File: config.mk
export PLATFORM = asap7
export DESIGN_NAME = jpc_ifetch_pq
export DESIGN_NICKNAME = d
export VERILOG_FILES = /design/src/rtl/jpc_ifetch_pq.sv
export SDC_FILE = /design/constraint.sdc
export NUM_CORES = 1
export LEC_CHECK = 0
export ABC_AREA = 1
export BUFFER_PORTS_ARGS = -buffer_cell BUFx3_ASAP7_75t_R
export CAP_MARGIN = 10
export CELL_PAD_IN_SITES_DETAIL_PLACEMENT = 0
export CELL_PAD_IN_SITES_GLOBAL_PLACEMENT = 1
export CORE_UTILIZATION = 49
export CORNER = TC
export DETAILED_ROUTE_END_ITERATION = 8
export GPL_TIMING_DRIVEN = 0
export PLACE_DENSITY = 0.89
export SYNTH_ARGS = -nofsm -noshare
export SYNTH_HDL_FRONTEND = slang
export SYNTH_SLANG_ARGS = --single-unit
File: constraint.sdc
# times in ps, capacitances in fF
create_clock -name clk -period 460 [get_ports clk]
set_input_delay 23 -clock clk [delete_from_list [all_inputs] [get_ports clk]]
set_output_delay 23 -clock clk [all_outputs]
set_load 10 [all_outputs]
File: src/rtl/jpc_ifetch_pq.sv
// Prefetching instruction fetch unit: streams sequential fetches with up to MAX_OUT
// requests in flight, buffers PC-tagged words in a prefetch FIFO, flushes on redirect.
`ifndef JPC_ADDRESS_WIDTH
`define JPC_ADDRESS_WIDTH 32
`endif
`ifndef JPC_INSTRUCTION_WIDTH
`define JPC_INSTRUCTION_WIDTH 32
`endif

// state | meaning
// IDLE  | out of reset, waiting for the first PC
// FETCH | streaming sequential fetches; a further PC is a redirect
module jpc_ifetch_pq #(
  parameter int ADDR_W  = `JPC_ADDRESS_WIDTH,
  parameter int INSTR_W = `JPC_INSTRUCTION_WIDTH,
  parameter int DEPTH   = 4,
  parameter int MAX_OUT = 2,
  parameter int STEP    = 4
) (
  input  logic                       clk,
  input  logic                       rst_n,
  input  logic [ADDR_W-1:0]          pc_I,
  input  logic                       pc_valid_I,
  output logic                       pc_ready_O,
  output logic [INSTR_W-1:0]         instr_O,
  output logic [ADDR_W-1:0]          instr_pc_O,
  output logic                       instr_valid_O,
  input  logic                       instr_ready_I,
  output logic [ADDR_W-1:0]          mem_addr_O,
  output logic                       mem_addr_valid_O,
  input  logic                       mem_addr_ready_I,
  input  logic [INSTR_W-1:0]         mem_data_I,
  input  logic                       mem_data_valid_I,
  output logic                       mem_data_ready_O,
  output logic [$clog2(DEPTH):0]     count_O
);

  localparam int PW = $clog2(DEPTH);
  localparam int CW = PW + 1;
  localparam logic [ADDR_W-1:0] STEP_V = ADDR_W'(STEP);

  typedef enum logic {IDLE, FETCH} state_t;

  state_t              state, state_nx;
  logic                ready_q;
  logic [ADDR_W-1:0]   fetch_pc, resp_pc, new_pc;
  logic [CW-1:0]       count, outstanding, drop, live, out_nx;
  logic [CW:0]         credit;
  logic [PW-1:0]       wr_ptr, rd_ptr;
  logic [INSTR_W-1:0]  fifo_instr [DEPTH];
  logic [ADDR_W-1:0]   fifo_pc    [DEPTH];
  logic [INSTR_W-1:0]  last_instr;
  logic [ADDR_W-1:0]   last_pc;
  logic                pc_hs, addr_hs, data_hs, push, pop;

  always_ff @(posedge clk or negedge rst_n) begin
    if (!rst_n) state <= IDLE;
    else        state <= state_nx;
  end

  always_comb begin
    state_nx = state;
    if (state == IDLE && pc_hs) state_nx = FETCH;
  end

  // Credit counts live in-flight words so every accepted response has a FIFO slot.
  always_comb begin
    live             = outstanding - drop;
    credit           = {1'b0, count} + {1'b0, live};
    mem_addr_valid_O = 1'b0;
    if (state == FETCH)
      mem_addr_valid_O = (outstanding < CW'(MAX_OUT)) && (credit < (CW+1)'(DEPTH));
  end

  assign pc_ready_O       = ready_q;
  assign mem_data_ready_O = ready_q;
  assign mem_addr_O       = fetch_pc;
  assign count_O          = count;
  assign instr_valid_O    = (count != '0);
  assign instr_O          = instr_valid_O ? fifo_instr[rd_ptr] : last_instr;
  assign instr_pc_O       = instr_valid_O ? fifo_pc[rd_ptr]    : last_pc;

  assign new_pc  = {pc_I[ADDR_W-1:2], 2'b00};
  assign pc_hs   = pc_valid_I & ready_q;
  assign addr_hs = mem_addr_valid_O & mem_addr_ready_I;
  assign data_hs = mem_data_valid_I & ready_q & (outstanding != '0);
  assign pop     = instr_valid_O & instr_ready_I;
  assign push    = data_hs & ~pc_hs & (drop == '0);
  assign out_nx  = outstanding + CW'(addr_hs) - CW'(data_hs);

  always_ff @(posedge clk or negedge rst_n) begin
    if (!rst_n) begin
      ready_q     <= 1'b0;
      fetch_pc    <= '0;
      resp_pc     <= '0;
      count       <= '0;
      outstanding <= '0;
      drop        <= '0;
      wr_ptr      <= '0;
      rd_ptr      <= '0;
      last_instr  <= '0;
      last_pc     <= '0;
    end else begin
      ready_q     <= 1'b1;
      outstanding <= out_nx;
      last_instr  <= instr_O;
      last_pc     <= instr_pc_O;
      if (pc_hs) begin
        // Everything still in flight after this edge belongs to the old stream.
        fetch_pc <= new_pc;
        resp_pc  <= new_pc;
        drop     <= out_nx;
        count    <= '0;
        wr_ptr   <= '0;
        rd_ptr   <= '0;
      end else begin
        if (addr_hs) fetch_pc <= fetch_pc + STEP_V;
        if (data_hs && drop != '0) drop <= drop - CW'(1);
        if (push) begin
          wr_ptr  <= wr_ptr + PW'(1);
          resp_pc <= resp_pc + STEP_V;
        end
        if (pop) rd_ptr <= rd_ptr + PW'(1);
        count <= count + CW'(push) - CW'(pop);
      end
    end
  end

  always_ff @(posedge clk) begin
    if (push) begin
      fifo_instr[wr_ptr] <= mem_data_I;
      fifo_pc[wr_ptr]    <= resp_pc;
    end
  end

endmodule

File: asap7_excerpts/config.mk
# From asap7/config.mk (excerpt)
# The design's config.mk overrides what is set with ?=.
export DONT_USE_CELLS          = *x1p*_ASAP7* *xp*_ASAP7*
export DONT_USE_CELLS          += SDF* ICG*
export PLACE_DENSITY ?= 0.60
export MIN_ROUTING_LAYER       ?= M2
export MIN_CLK_ROUTING_LAYER   ?= M4
export MAX_ROUTING_LAYER       ?= M7
File: asap7_excerpts/tech.lef
# From asap7/lef/asap7_tech_1x_201209.lef (excerpt)
LAYER M1
  TYPE ROUTING ;
  DIRECTION VERTICAL ;
  PITCH 0.036 ;
  WIDTH 0.018 ;
END M1
LAYER M2
  TYPE ROUTING ;
  DIRECTION HORIZONTAL ;
  WIDTH 0.018 ;
  PITCH 0.045 0.036 ;
END M2
LAYER M3
  TYPE ROUTING ;
  DIRECTION VERTICAL ;
  PITCH 0.036 ;
  WIDTH 0.018 ;
END M3
LAYER M4
  TYPE ROUTING ;
  DIRECTION HORIZONTAL ;
  PITCH 0.048 ;
  WIDTH 0.024 ;
END M4
LAYER M5
  TYPE ROUTING ;
  DIRECTION VERTICAL ;
  PITCH 0.048 ;
  WIDTH 0.024 ;
END M5
LAYER M6
  TYPE ROUTING ;
  DIRECTION HORIZONTAL ;
  PITCH 0.064 ;
  WIDTH 0.032 ;
END M6
LAYER M7
  TYPE ROUTING ;
  DIRECTION VERTICAL ;
  PITCH 0.064 ;
  WIDTH 0.032 ;
  TYPE ROUTING ;
  DIRECTION VERTICAL ;
END M7
# From asap7/lef/asap7sc7p5t_28_R_1x_220121a.lef (excerpt)
SITE asap7sc7p5t
  CLASS CORE ;
  SIZE 0.054 BY 0.270 ;
END asap7sc7p5t
File: asap7_excerpts/setRC.tcl
# From asap7/setRC.tcl (excerpt)
# kohm/um and fF/um, for estimates until the routed wires are extracted.
set_layer_rc -layer M2 -resistance 4.62311E-02 -capacitance 1.84542E-01
set_layer_rc -layer M3 -resistance 3.63251E-02 -capacitance 1.53955E-01
set_layer_rc -layer M4 -resistance 2.03083E-02 -capacitance 1.89434E-01
set_layer_rc -layer M5 -resistance 1.93005E-02 -capacitance 1.71593E-01
set_layer_rc -layer M6 -resistance 1.18619E-02 -capacitance 1.76146E-01
set_layer_rc -layer M7 -resistance 1.25311E-02 -capacitance 1.47030E-01
set_wire_rc -signal -resistance 3.23151E-02 -capacitance 1.73323E-01
set_wire_rc -clock -resistance 5.13971E-02 -capacitance 1.44549E-01
File: asap7_excerpts/cells.lib
/* Excerpt of the cell library that the flow read, with its values unchanged. Cells: for some kinds
   of gate, the type with the most instances after synthesis (run 1). Some cells of the worst setup
   path after synthesis (run 1) are included. Some of that path's arcs have their delay table, in
   full. Where several tables fit an arc's edges, the slowest sets its delay; tables that set no
   delay on this path are left out. The other tables are samples, cut to their first index points.
   All files have the units and conditions of the first. Other cells, attributes and tables are
   omitted. */
/* asap7/lib/NLDM/asap7sc7p5t_AO_RVT_TT_nldm_211120.lib.gz */
library (asap7sc7p5t_AO_RVT_TT_nldm_211120) {
  delay_model : table_lookup;
  capacitive_load_unit (1,ff);
  leakage_power_unit : "1pW";
  time_unit : "1ps";
  voltage_unit : "1V";
  nom_temperature : 25;
  nom_voltage : 0.7;
  operating_conditions (PVT_0P7V_25C) {
    process : 1;
    temperature : 25;
    voltage : 0.7;
  }
  lu_table_template (delay_template_7x7_x1) {
    variable_1 : input_net_transition;
    variable_2 : total_output_net_capacitance;
  }
  cell (AO21x1_ASAP7_75t_R) {
    area : 0.08748;
    leakage_power () {
      value : 121.333;
    }
    pin (Y) {
      direction : output;
      function : "(A1 * A2) + (B)";
    }
    pin (A1) {
      direction : input;
      capacitance : 0.556025;
    }
    pin (A2) {
      direction : input;
      capacitance : 0.57002;
    }
    pin (B) {
      direction : input;
      capacitance : 0.570737;
    }
  }
  cell (AOI21x1_ASAP7_75t_R) {
    area : 0.11664;
    pin (Y) {
      direction : output;
      function : "(!A1 * !B) + (!A2 * !B)";
      timing () {
        related_pin : "B";
        timing_sense : negative_unate;
        timing_type : combinational;
        when : "(A1 * !A2)";
        cell_fall (delay_template_7x7_x1) {
          index_1 ("5, 10, 20, 40, 80, 160, 320");
          index_2 ("0.36, 0.72, 1.44, 2.88, 5.76, 11.52, 23.04");
          values ( \
            "5.66255, 6.61559, 8.50153, 12.1318, 19.261, 33.4237, 61.4772", \
            "7.20458, 8.33107, 10.2108, 13.9394, 21.1245, 35.29, 63.1798", \
            "9.29622, 10.8268, 13.32, 17.3159, 24.5138, 38.6495, 66.651", \
            "12.1319, 14.1958, 17.6991, 23.159, 31.7754, 45.9512, 73.7929", \
            "15.9794, 18.7919, 23.5678, 31.1132, 42.687, 60.04, 88.3349", \
            "21.3126, 25.0905, 31.4873, 41.7535, 57.5629, 81.4215, 116.768", \
            "28.3117, 33.3363, 41.7719, 55.6859, 77.2908, 110.072, 158.361" \
          );
        }
      }
    }
    pin (A1) {
      direction : input;
      capacitance : 1.11252;
    }
    pin (A2) {
      direction : input;
      capacitance : 0.963289;
    }
    pin (B) {
      direction : input;
      capacitance : 1.13437;
    }
  }
}
/* asap7/lib/NLDM/asap7sc7p5t_INVBUF_RVT_TT_nldm_220122.lib.gz */
library (asap7sc7p5t_INVBUF_RVT_TT_nldm_211120) {
  cell (INVx1_ASAP7_75t_R) {
    area : 0.04374;
    leakage_power () {
      value : 51.1588;
    }
    pin (Y) {
      direction : output;
      function : "!A";
    }
    pin (A) {
      direction : input;
      capacitance : 0.619928;
    }
  }
}
/* asap7/lib/NLDM/asap7sc7p5t_OA_RVT_TT_nldm_211120.lib.gz */
library (asap7sc7p5t_OA_RVT_TT_nldm_211120) {
  cell (OAI21x1_ASAP7_75t_R) {
    area : 0.11664;
    leakage_power () {
      value : 140.085;
    }
    pin (Y) {
      direction : output;
      function : "(!A1 * !A2) + (!B)";
    }
    pin (A1) {
      direction : input;
      capacitance : 1.1124;
    }
    pin (A2) {
      direction : input;
      capacitance : 0.952497;
    }
    pin (B) {
      direction : input;
      capacitance : 1.25069;
    }
  }
}
/* asap7/lib/NLDM/asap7sc7p5t_SEQ_RVT_TT_nldm_220123.lib */
library (asap7sc7p5t_SEQ_RVT_TT_nldm_220123) {
  power_lut_template (passive_power_template_7x1) {
    variable_1 : input_transition_time;
  }
  cell (DFFHQNx1_ASAP7_75t_R) {
    area : 0.2916;
    leakage_power () {
      value : 229.737;
    }
    pin (QN) {
      direction : output;
      function : "IQN";
    }
    pin (CLK) {
      direction : input;
      capacitance : 0.474736;
      internal_power () {
        when : "(!D * !QN)";
        fall_power (passive_power_template_7x1) {
          index_1 ("5, 10, 20");
          values ( \
            "0.573837, 0.570405, 0.564506" \
          );
        }
      }
    }
    pin (D) {
      direction : input;
      capacitance : 0.558822;
    }
    ff (IQN,IQNN) {
      clocked_on : "CLK";
      next_state : "!D";
    }
  }
}
/* asap7/lib/NLDM/asap7sc7p5t_SIMPLE_RVT_TT_nldm_211120.lib.gz */
library (asap7sc7p5t_SIMPLE_RVT_TT_nldm_211120) {
  lu_table_template (delay_template_7x7_x1) {
    variable_1 : input_net_transition;
    variable_2 : total_output_net_capacitance;
  }
  cell (FAx1_ASAP7_75t_R) {
    area : 0.20412;
    pin (CON) {
      direction : output;
      function : "(!A * !B) + (!A * !CI) + (!B * !CI)";
    }
    pin (SN) {
      direction : output;
      function : "(A * B * !CI) + (A * !B * CI) + (!A * B * CI) + (!A * !B * !CI)";
      timing () {
        related_pin : "CI";
        timing_sense : positive_unate;
        timing_type : combinational;
        when : "(!A * B)";
        cell_fall (delay_template_7x7_x1) {
          index_1 ("5, 10, 20, 40, 80, 160, 320");
          index_2 ("0.72, 1.44, 2.88, 5.76, 11.52, 23.04, 46.08");
          values ( \
            "36.7449, 50.4959, 77.5302, 131.435, 238.676, 453.394, 883.359", \
            "38.0219, 51.8179, 79.0035, 132.937, 240.497, 455.188, 885.15", \
            "40.9192, 54.6979, 82.2491, 136.04, 243.568, 458.322, 888.175", \
            "47.3049, 60.9557, 88.4718, 142.082, 249.458, 464.778, 894.464", \
            "57.1755, 72.532, 101.212, 154.739, 262.214, 477.259, 907.135", \
            "71.4704, 90.1304, 123.225, 181.182, 288.497, 502.744, 932.583", \
            "90.6232, 113.997, 154.368, 223.209, 340.79, 554.762, 982.931" \
          );
        }
      }
      timing () {
        related_pin : "CI";
        timing_sense : non_unate;
        timing_type : combinational;
        cell_fall (delay_template_7x7_x1) {
          index_1 ("5, 10, 20, 40, 80, 160, 320");
          index_2 ("0.72, 1.44, 2.88, 5.76, 11.52, 23.04, 46.08");
          values ( \
            "36.7449, 50.4959, 77.5302, 131.435, 238.676, 453.394, 883.359", \
            "38.0219, 51.8179, 79.0035, 132.937, 240.497, 455.188, 885.15", \
            "40.9192, 54.6979, 82.2491, 136.04, 243.568, 458.322, 888.175", \
            "47.3049, 60.9557, 88.4718, 142.082, 249.458, 464.778, 894.464", \
            "57.1755, 72.532, 101.212, 154.739, 262.214, 477.259, 907.135", \
            "71.4704, 90.1304, 123.225, 181.182, 288.497, 502.744, 932.583", \
            "90.6232, 113.997, 154.368, 223.209, 340.79, 554.762, 982.931" \
          );
        }
      }
    }
    pin (A) {
      direction : input;
      capacitance : 1.82696;
    }
    pin (B) {
      direction : input;
      capacitance : 1.99671;
    }
    pin (CI) {
      direction : input;
      capacitance : 1.49446;
    }
  }
  cell (NOR2x1_ASAP7_75t_R) {
    area : 0.08748;
    leakage_power () {
      value : 82.0628;
    }
    pin (Y) {
      direction : output;
      function : "(!A * !B)";
    }
    pin (A) {
      direction : input;
      capacitance : 1.00136;
    }
    pin (B) {
      direction : input;
      capacitance : 1.01718;
    }
  }
  cell (NOR3x1_ASAP7_75t_R) {
    area : 0.16038;
    pin (Y) {
      direction : output;
      function : "(!A * !B * !C)";
      timing () {
        related_pin : "B";
        timing_sense : negative_unate;
        timing_type : combinational;
        cell_rise (delay_template_7x7_x1) {
          index_1 ("5, 10, 20, 40, 80, 160, 320");
          index_2 ("0.72, 1.44, 2.88, 5.76, 11.52, 23.04, 46.08");
          values ( \
            "11.2875, 14.1838, 19.8999, 31.2576, 53.916, 99.1976, 189.762", \
            "12.7864, 15.692, 21.4323, 32.8065, 55.4694, 100.753, 191.328", \
            "15.1788, 18.3247, 24.1091, 35.5244, 58.1951, 103.515, 194.078", \
            "18.3293, 22.1281, 28.8839, 40.5982, 63.3694, 108.602, 199.32", \
            "22.2598, 27.163, 35.6285, 49.553, 73.7413, 118.898, 209.783", \
            "26.1314, 32.9944, 44.3119, 62.0796, 91.0274, 139.743, 230.432", \
            "29.1191, 38.4507, 53.9972, 78.1435, 115.479, 173.713, 270.983" \
          );
        }
      }
    }
    pin (A) {
      direction : input;
      capacitance : 1.31584;
    }
    pin (B) {
      direction : input;
      capacitance : 1.27821;
    }
    pin (C) {
      direction : input;
      capacitance : 1.2352;
    }
  }
}
; ---- After elaboration in Yosys (flattened, before gate mapping)
; Memories as Yosys holds them, arrays and structs flattened.
; Cells that the tools add are included.
[classes]
n_reduce_logical = 11
n_mux = 16
order_cmp = 2
bitwise = 9
n_addsub = 11
[ops]
columns = operator, n
row1 = $mux 32, 6
row2 = $add 32x3->32 const B, 2
row3 = $mux 3, 3
row4 = $reduce_bool 3->1, 3
row5 = $mux 2, 4
row6 = $reduce_bool 2->1, 4
row7 = $and 1x1->1, 7
row8 = $add 3x1->3, 2
row9 = $sub 3x1->3, 2
row10 = $add 2x1->2 const B, 2
row11 = $add 3x3->4, 1
row12 = $lt 4x3->1 const B, 1
row13 = $logic_and 1x1->1, 3
row14 = $logic_not 3->1, 1
row15 = $lt 3x2->1 const B, 1
row16 = $mux 1, 3
row17 = $sub 3x1->3 const B, 1
row18 = $sub 3x3->3, 1
row19 = $not 1->1, 2
[totals]
reg_bits = 143
n_memories = 2
wordCells = 62
ram_bits = 256
output_inout_bits = 103
[mem_list]
columns = memory, words, width, rd, rd_clocked_by_memory_dff, wr, line
row1 = fifo_instr, 4, 32, 1, 0, 1, 50  ; logic [INSTR_W-1:0] fifo_instr [DEPTH];
row2 = fifo_pc, 4, 32, 1, 0, 1, 51  ; logic [ADDR_W-1:0] fifo_pc [DEPTH];

; ---- Depth between registers and ports, before layout
; Gate-level depths: netlist (run 1).
[logic_depth]
depth_word = 9
mapped_depth = 14

; ---- Worst setup path before layout (run 1)
; No wires, ideal clock.
[synth_path]
kind = register -> register
start = register drop[0]
end = register drop[1]
period_less_slack_ps = 456.6
n_path_buf = 0
required_ps = 431.8
path_stages_with_launch = 13
t_arrival_ps = 428.5
path_slack_ps = 3.4
cell_sequence = DFFASRHQNx1 INVx1 NAND2x1 INVx1 FAx1 INVx1 AOI21x1 NOR3x1 AOI21x1 OA21x2 FAx1 AO21x1 AOI22x1
[synth_via]
elab_chain_len = 9
word_cells_on_any_way = 14
[synth_rtl]
columns = item, line
row1 = from (decl), 47  ; logic [CW-1:0] count, outstanding, drop, live, out_nx;
row2 = from (signal assigned), 112  ; drop <= out_nx;
row3 = from (signal assigned), 118  ; if (data_hs && drop != '0) drop <= drop - CW'(1);
row4 = $sub 3x3->3, 68  ; live = outstanding - drop;
row5 = $add 3x3->4, 69  ; credit = {1'b0, count} + {1'b0, live};
row6 = $lt 4x3->1, 72  ; mem_addr_valid_O = (outstanding < CW'(MAX_OUT)) && (credit < (CW+1)'(DEPTH));
row7 = $logic_and 1x1->1, 72
row8 = $mux 1, 71  ; if (state == FETCH)
row9 = named net mem_addr_valid_O, 30  ; output logic mem_addr_valid_O,
row10 = $and 1x1->1, 85  ; assign addr_hs = mem_addr_valid_O & mem_addr_ready_I;
row11 = $add 3x1->3, 89  ; assign out_nx = outstanding + CW'(addr_hs) - CW'(data_hs);
row12 = $sub 3x1->3, 89
row13 = $mux 3, 108  ; if (pc_hs) begin
; The timed path passes the listed nets, and every way through them passes these cells. The select of a mux whose other input is x is not followed.
; A chain may end at the register's enable or synchronous reset.

; ---- Worst setup path in the final report (run 1)
[layout_path]
start = register rd_ptr[0]
end = output instr_O[29]
[layout_via]
elab_chain_len = 2
[layout_rtl]
columns = item, line
row1 = from (decl), 49  ; logic [PW-1:0] wr_ptr, rd_ptr;
row2 = from (signal assigned), 123  ; if (pop) rd_ptr <= rd_ptr + PW'(1);
row3 = $mem_v2 4x32, n/a
row4 = $mux 32, 80  ; assign instr_O = instr_valid_O ? fifo_instr[rd_ptr] : last_instr;
row5 = to (decl), 25  ; output logic [INSTR_W-1:0] instr_O,
; Every way passes these cells.

; ---- Cells and area after synthesis (run 1), for the excerpt's cell types
[synth_cells_by_type]
columns = cell, n, total_area_um2
row1 = NOR2x1, 272, 23.795
row2 = AO21x1, 258, 22.570
row3 = DFFHQNx1, 248, 72.317
row4 = OAI21x1, 152, 17.729
row5 = AOI21x1, 147, 17.146
row6 = INVx1, 129, 5.642
row7 = NOR3x1, 6, 0.962
row8 = FAx1, 3, 0.612
row9 = types not in the excerpt (38), 757, 115.605
row10 = total, 1972, 276.378

; ---- Cell delays on the worst setup path before layout (run 1)
; No wires, ideal clock.
[synth_path_start]
kind = register -> register
launch_clock_arrival_ps = 0.0
[synth_path_arcs]
columns = cell, pins, edge_in_out, in_slew_ps, output_load_fF, arc_delay_ps, out_arrival_ps
row1 = DFFASRHQNx1, CLK -> QN, rise -> fall, 0.0, 4.46, 72.9, 72.9
row2 = INVx1, A -> Y, fall -> rise, 48.2, 1.54, 22.8, 95.6
row3 = NAND2x1, B -> Y, rise -> fall, 26.1, 1.58, 14.8, 110.4
row4 = INVx1, A -> Y, fall -> rise, 17.3, 1.49, 14.5, 124.9
row5 = FAx1, CI -> SN, rise -> fall, 17.6, 1.87, 62.2, 187.1
row6 = INVx1, A -> Y, fall -> rise, 52.4, 1.13, 20.6, 207.7
row7 = AOI21x1, B -> Y, rise -> fall, 23.5, 1.28, 13.5, 221.2
row8 = NOR3x1, B -> Y, fall -> rise, 18.3, 11.55, 57.9, 279.1
row9 = AOI21x1, A2 -> Y, rise -> fall, 105.9, 1.82, 25.5, 304.5
row10 = OA21x2, A2 -> Y, fall -> fall, 30.7, 1.49, 31.6, 336.1
row11 = FAx1, CI -> SN, fall -> fall, 11.9, 1.17, 47.1, 383.3
row12 = AO21x1, A1 -> Y, fall -> fall, 41.1, 0.98, 31.2, 414.5
row13 = AOI22x1, B1 -> Y, fall -> rise, 12.3, 0.56, 13.9, 428.5
[synth_path_end]
t_arrival_ps = 428.5
required_ps = 431.8
path_slack_ps = 3.4

==> results_dict.tcl, run 1 <==
set metrics [dict create \
    status "complete, no violations" \
    synth_xor_area_share_pct 0.760 \
    detail-route-antenna-nets 0 \
    nFillCells 2765 \
    dieArea_um2 663 \
    pwr-share-clk_pct 14.5 \
    final_cells 2721 \
    io_buffers 168 \
    worstHoldStart "pc_I[18]" \
    crit_chain "BUFx2 -> INVx1 -> BUFx2 -> BUFx2 -> AOI21x1 -> OAI21x1 -> OAI21x1 -> BUFx3" \
    max_slew.worst_pin.slew_ps 221 \
    clk_latency_ps 96 \
    drc 0 \
    final_nets 2604 \
    synthAdderAreaFrac_pct 0.222 \
    grt_max_degree 53 \
    synthSimpleGateAreaFrac_pct 16.3 \
    fin_crit_ps 447 \
    end_kind "output port" \
    synth_comb_area_leader "compound AO/OA/AOI/OAI gates" \
    via_per_inst 7.41 \
    hold_ws_ps 0.305 \
    cap_violations 0 \
    synthArstFlopShare_pct 35.9 \
    cp_data_required_time_ps 437 \
    swShare_pct 46.0 \
    startpoint_type "register" \
    antenna_cells 0 \
    dr.pass1.iters 5 \
    yosysSeqAreaShare_pct 45.2 \
    ys_ff_latch 387 \
    die_height_um 25.7 \
    grt_pass1_vias 18682 \
    rows 87 \
    crit_buf_inv 5 \
    p_total_uw 5070 \
    syn_area_um2 276 \
    rsz0062_at_grt "true" \
    yosysUniqueCellTypes 46 \
    p_int_uw 2740 \
    avgSynthCellArea_um2 0.140 \
    synthCells 1972 \
    max_slew_margin_pct 31.1 \
    setup_viol 0 \
    core_area_um2 557 \
    start_util_pct 49.6 \
    finalHoldViolations 0 \
    clock_sinks 387 \
    irDropWorstVdd_uv 4810 \
    hold_path.class "in -> reg" \
    fp.dieW_um 25.7 \
    synth_compound_area_share_pct 29.7 \
    gr-total-overflow 0 \
    slowest_delay_ps 55 \
    yosysMostFrequentCell "NOR2x1" \
    wl_um 6570 \
    area_growth_pct 18.9 \
    synth.yosys.warnings 1 \
    powerDensity_nw_per_um2 15400 \
    placement.cell_area_um2 303 \
    placedCellCount 2456 \
    finalInstanceArea_um2 329 \
    ys.flop_type "DFFHQNx1" \
    crit_fanout 10 \
    hpwl_um 4700 \
    drt_iter0_markers 394 \
    cp-startpoint "rd_ptr[0]" \
    cts.htree.levels 1 \
    place.gp.congestion 0.577 \
    cts_tree "done" \
    switching_power_uw 2330 \
    synth_common_cells "NOR2x1 (272), AO21x1 (258), DFFHQNx1 (248)" \
    wl_m4_um 653 \
    io_pins 173 \
    routedWlPerCell_um 2.42 \
    critical_path_class "reg -> out" \
    drive_gt1_share_pct 34.4 \
    clockRootBuffer "BUFx8" \
    vias 20165 \
    grtUsageTotal_pct 11.8 \
    cp_top_family "buffers and inverters" \
    fmax_ghz 2.24 \
    critPathArrivalTime_ps 424 \
    path_common_cell "BUFx2" \
    r2r_start "drop[0]" \
    power.leakage_uw 0.284 \
    clkSlewWorstSetupHoldPaths_ps 19 \
    power.share.sequential_pct 30.5 \
    synthTopCellsByArea "DFFHQNx1 (26%), DFFASRHQNx1 (19%), NOR2x1 (8.6%)" \
    wl_m2_um 2400 \
    cp_slowest_cell "DFFASRHQNx1" \
    grt_pass1_wl_um 10200 \
    clock_path_buffers 3 \
    synth_top_area_share_pct 26.2 \
    power.share.combinational_pct 55.0 \
    yosys.area.top_type "DFFHQNx1" \
    slew_viol_final 0 \
    clock_skew_ps 12.9 \
    numCtsBuffers 22 \
    wl_m3_um 3410 \
    timing.final.crit_share_pct 97.1 \
]
[worst register-to-register path: stages, from the launching register on]
cell         delay (ps)
DFFASRHQNx1          82
INVx1                27
NAND2x1              17
INVx1                18
FAx1                 45
BUFx3                27
INVx1                10
AOI21x1              14
NOR3x1               23
AOI21x1              23
OA21x2               28
FAx1                 61
AO21x1               36
AOI22x1              15
[layer usage]
layer  vias up  GRT usage [%]
M7           -              0
M6           0              0
M5           2           1.48
M4         134           2.13
M3        1245           25.9
M2       11244           27.5
M1        7540              -
[power by group through the flow]
stage | Combinational [µW] | Sequential [µW] | Clock, µW
after floorplan | 2200 | 1560 | 0
after global placement | 2730 | 1570 | 0
after detailed placement | 2750 | 1580 | 0
after CTS | 2790 | 1550 | 741
after global routing | 2890 | 1560 | 769
final | 2790 | 1550 | 737
[cells by family after synthesis]
family | Yosys count
AND/OR/NAND/NOR | 493
buffers and inverters | 284
AO/OA/AOI/OAI | 790
adder cells (fa/ha/maj) | 3
flip-flops | 387
other | 2
XOR/XNOR | 13
[metrics by stage]
step,TNS [ps],setup slack [ps],util [%]
floorplan,0,3.36,-
global placement,0,15.1,54.3
detailed placement,0,9.22,54.4
CTS,0,10.5,59.0
global route,-27.4,-3.40,59.0
finish,0,13.3,59.0
[layout make-up]
class | count | area (µm²) | area share (%)
Tie cell | 142 | 6.21 | 1.89
Multi-Input combinational cell | 1299 | 130 | 39.5
Buffer | 145 | 15.2 | 4.61
Sequential cell | 387 | 125 | 38.0
Clock inverter | 9 | 0.758 | 0.231
Inverter | 139 | 6.33 | 1.93
Clock buffer | 31 | 8.19 | 2.49
Timing Repair Buffer | 395 | 32.0 | 9.74
Tap cell | 174 | 5.07 | 1.54
[worst paths after layout]
kind,to,slack [ps],cells after the start
max,instr_O[29],13,8
min,resp_pc[18],0.3,6
max reg2reg,drop[1],17,13
min reg2reg,last_pc[11],54,1
max in group asynchronous,last_instr[2],354,5
min in group asynchronous,last_instr[28],4,5
[placed cells by master, fill, tap and decap left out, types with 11 or more instances in the layout]
cell	n
AND2x2	37
AND3x1	57
AO21x1	258
AO21x2	123
AOI21x1	147
BUFx16f	20
BUFx2	300
BUFx3	182
BUFx4f	11
BUFx6f	40
DFFASRHQNx1	139
DFFHQNx1	248
INVx1	128
NAND2x1	73
NOR2x1	272
OA21x2	85
OAI21x1	152
OR3x1	15
TIEHIx1	140
XOR2x2	11
[state kept, by name, indices dropped and copies added, names as in the netlist]
name and cells:
count_O 3, state 1, outstanding 3, last_pc 32, drop 3, resp_pc 30, mem_data_ready_O 1, rd_ptr 2
mem_addr_O 30, last_instr 32, wr_ptr 2, fifo_pc 120, fifo_instr 128
[repair_timing]
item	in CTS	in global routing
setup buffers	0	1
setup endpoints to repair	30	20
hold buffers	223	1
endpoints found under the hold margin	234	1
resized for setup	2	1
pin swaps	0	1
Power figures use the tool's default switching activity.
==> run 2, diff against run 1 <==
- GPL_TIMING_DRIVEN: 0 -> not set
- PLACE_DENSITY: 0.89 -> 0.94
==> results_dict.tcl, run 2 (synthesis results as in run 1) <==
set metrics [dict create \
    rows 87 \
    drive_gt1_share_pct 31.3 \
    numCtsBuffers 22 \
    cap_violations 0 \
    slowest_delay_ps 77 \
    worstHoldEndpoint "mem_addr_O[31]" \
    hpwl_um 3550 \
    cts_tree "done" \
    grtUsageTotal_pct 10.1 \
    dieArea_um2 663 \
    cp_slowest_cell "DFFASRHQNx1" \
    drt_iter0_markers 353 \
    layout_setup_ws_ps 11.5 \
    grt_max_degree 127 \
    end_kind "output port" \
    final_common_cell "NOR2x1" \
    clock_path_buffers 3 \
    setup_viol 0 \
    place.gp.congestion 0.545 \
    worstHoldStart "pc_I[31]" \
    dr.pass1.iters 4 \
    tns_ps 0 \
    slew_viol_final 0 \
    drc 0 \
    reg_top3 "fifo_instr (128), fifo_pc (120)" \
    fin_crit_ps 448 \
    path_depth 7 \
    powerDensity_nw_per_um2 15700 \
    hold_ws_ps 3.33 \
    cts.htree.levels 1 \
    final_nets 2482 \
    io_buffers 168 \
    critPathArrivalTime_ps 425 \
    timing.rr.end "fifo_instr[1][30]" \
    critical_path_class "reg -> out" \
    top_register "fifo_instr" \
    detail-route-antenna-nets 0 \
    crit_fanout 40 \
    clock_skew_ps 11.7 \
    max_slew_margin_pct 14.5 \
    crit_chain "INVx5 -> BUFx6f -> OA21x2 -> OA21x2 -> OAI21x1 -> OAI21x1 -> BUFx3" \
    cp-startpoint "rd_ptr[0]" \
    start_util_pct 49.6 \
    die_height_um 25.7 \
    post-route-util_pct 56.9 \
    fmax_ghz 2.23 \
    layout_common_cells "NOR2x1 (272), AO21x1 (258), DFFHQNx1 (248)" \
    holdPathStages 6 \
    finalHoldViolations 0 \
    clock_sinks 387 \
    grt_pass1_wl_um 9080 \
    max_slew.worst_pin.slew_ps 274 \
    timing.final.crit_share_pct 97.5 \
    status "complete, no violations" \
    r2r_start "outstanding[1]" \
    power.leakage_uw 0.260 \
    worstRegToRegCells 8 \
    vias 19034 \
    cp_data_required_time_ps 437 \
    clk_latency_ps 96 \
    fp.dieW_um 25.7 \
    via_per_inst 7.32 \
    nFillCells 2603 \
    wl_um 5600 \
    grt_pass1_vias 18045 \
    clockRootBuffer "BUFx8" \
    clkSlewWorstSetupHoldPaths_ps 18 \
    r2r_setup_slack_ps 14 \
    rsz0062_at_grt "false" \
    area_growth_pct 14.6 \
    irDropWorstVdd_uv 6020 \
    core_area_um2 557 \
    hold_path.class "in -> reg" \
    dp_worst_setup_slack_ps 53.1 \
    io_pins 173 \
    cp_top_family "buffers and inverters" \
    routedWlPerCell_um 2.15 \
    crit_buf_inv 3 \
    gr-total-overflow 0 \
    startpoint_type "register" \
    largest_register_ffs 128 \
    antenna_cells 0 \
]
[run 2: cell types whose count changed in the layout (fill, tap and decap cells not counted), moves of 2 or more]
| cell | delta |
|---|---|
| BUFx2 | -80 |
| BUFx6f | -31 |
| BUFx4f | -9 |
| BUFx12f | -5 |
| INVx1 | -3 |
| BUFx3 | +2 |
| BUFx5 | -2 |
| BUFx8 | +2 |
| INVx3 | -2 |
| INVx5 | +2 |
[run 2: worst register-to-register path, stage delays in order, from the launching register on]
cell         delay (ps)
DFFASRHQNx1          86
AND2x4               37
AOI21x1              27
AND3x1               66
AND3x1               51
BUFx10               34
NOR2x1               84
AO21x2               30
BUFx2                20
[run 2: routing by layer]
layer  GRT usage [%]  vias up  wire (µm)
M5              1.50        2        110
M2              24.4    10550       2150
M3              21.0     1061       2770
M4              2.30      125        569
M1                 -     7296          -
M6                 0        0          0
M7                 0        -          0
[run 2: per-stage QoR]
stage	cells	power (µW)	instance area (µm²)
after global placement	2340	4220	291
after floorplan	2112	3760	283
after CTS	2599	5010	317
after global routing	2599	5140	317
after detailed placement	2340	4240	291
final	2599	4980	317
[run 2: how the worst max path moves through the flow]
stage                           to  slack [ps]
finish               instr_pc_O[7]          12
global placement           drop[1]          51
floorplan                  drop[1]           3
global route        instr_pc_O[23]           3
CTS                  instr_pc_O[3]           7
detailed placement         drop[1]          53
[run 2: layout make-up]
class / instances / area (µm²) / share of cell area [%]
Timing Repair Buffer: 418 / 34.7 / 11.0
Sequential cell: 387 / 125 / 39.5
Inverter: 139 / 6.44 / 2.03
Clock buffer: 31 / 8.44 / 2.66
Tap cell: 174 / 5.07 / 1.60
Clock inverter: 9 / 1.06 / 0.336
Multi-Input combinational cell: 1299 / 130 / 41.0
Tie cell: 142 / 6.21 / 1.96
[run 2: what timing repair did]
item	CTS	global route
endpoints found under the hold margin	243	0
setup endpoints to repair	0	14
resized for setup	0	2
setup buffers	0	0
hold buffers	219	0
[run 2: report_power, final]
part,internal [µW],switching [µW]
registers,1380,178
clock network,395,357
logic,929,1740
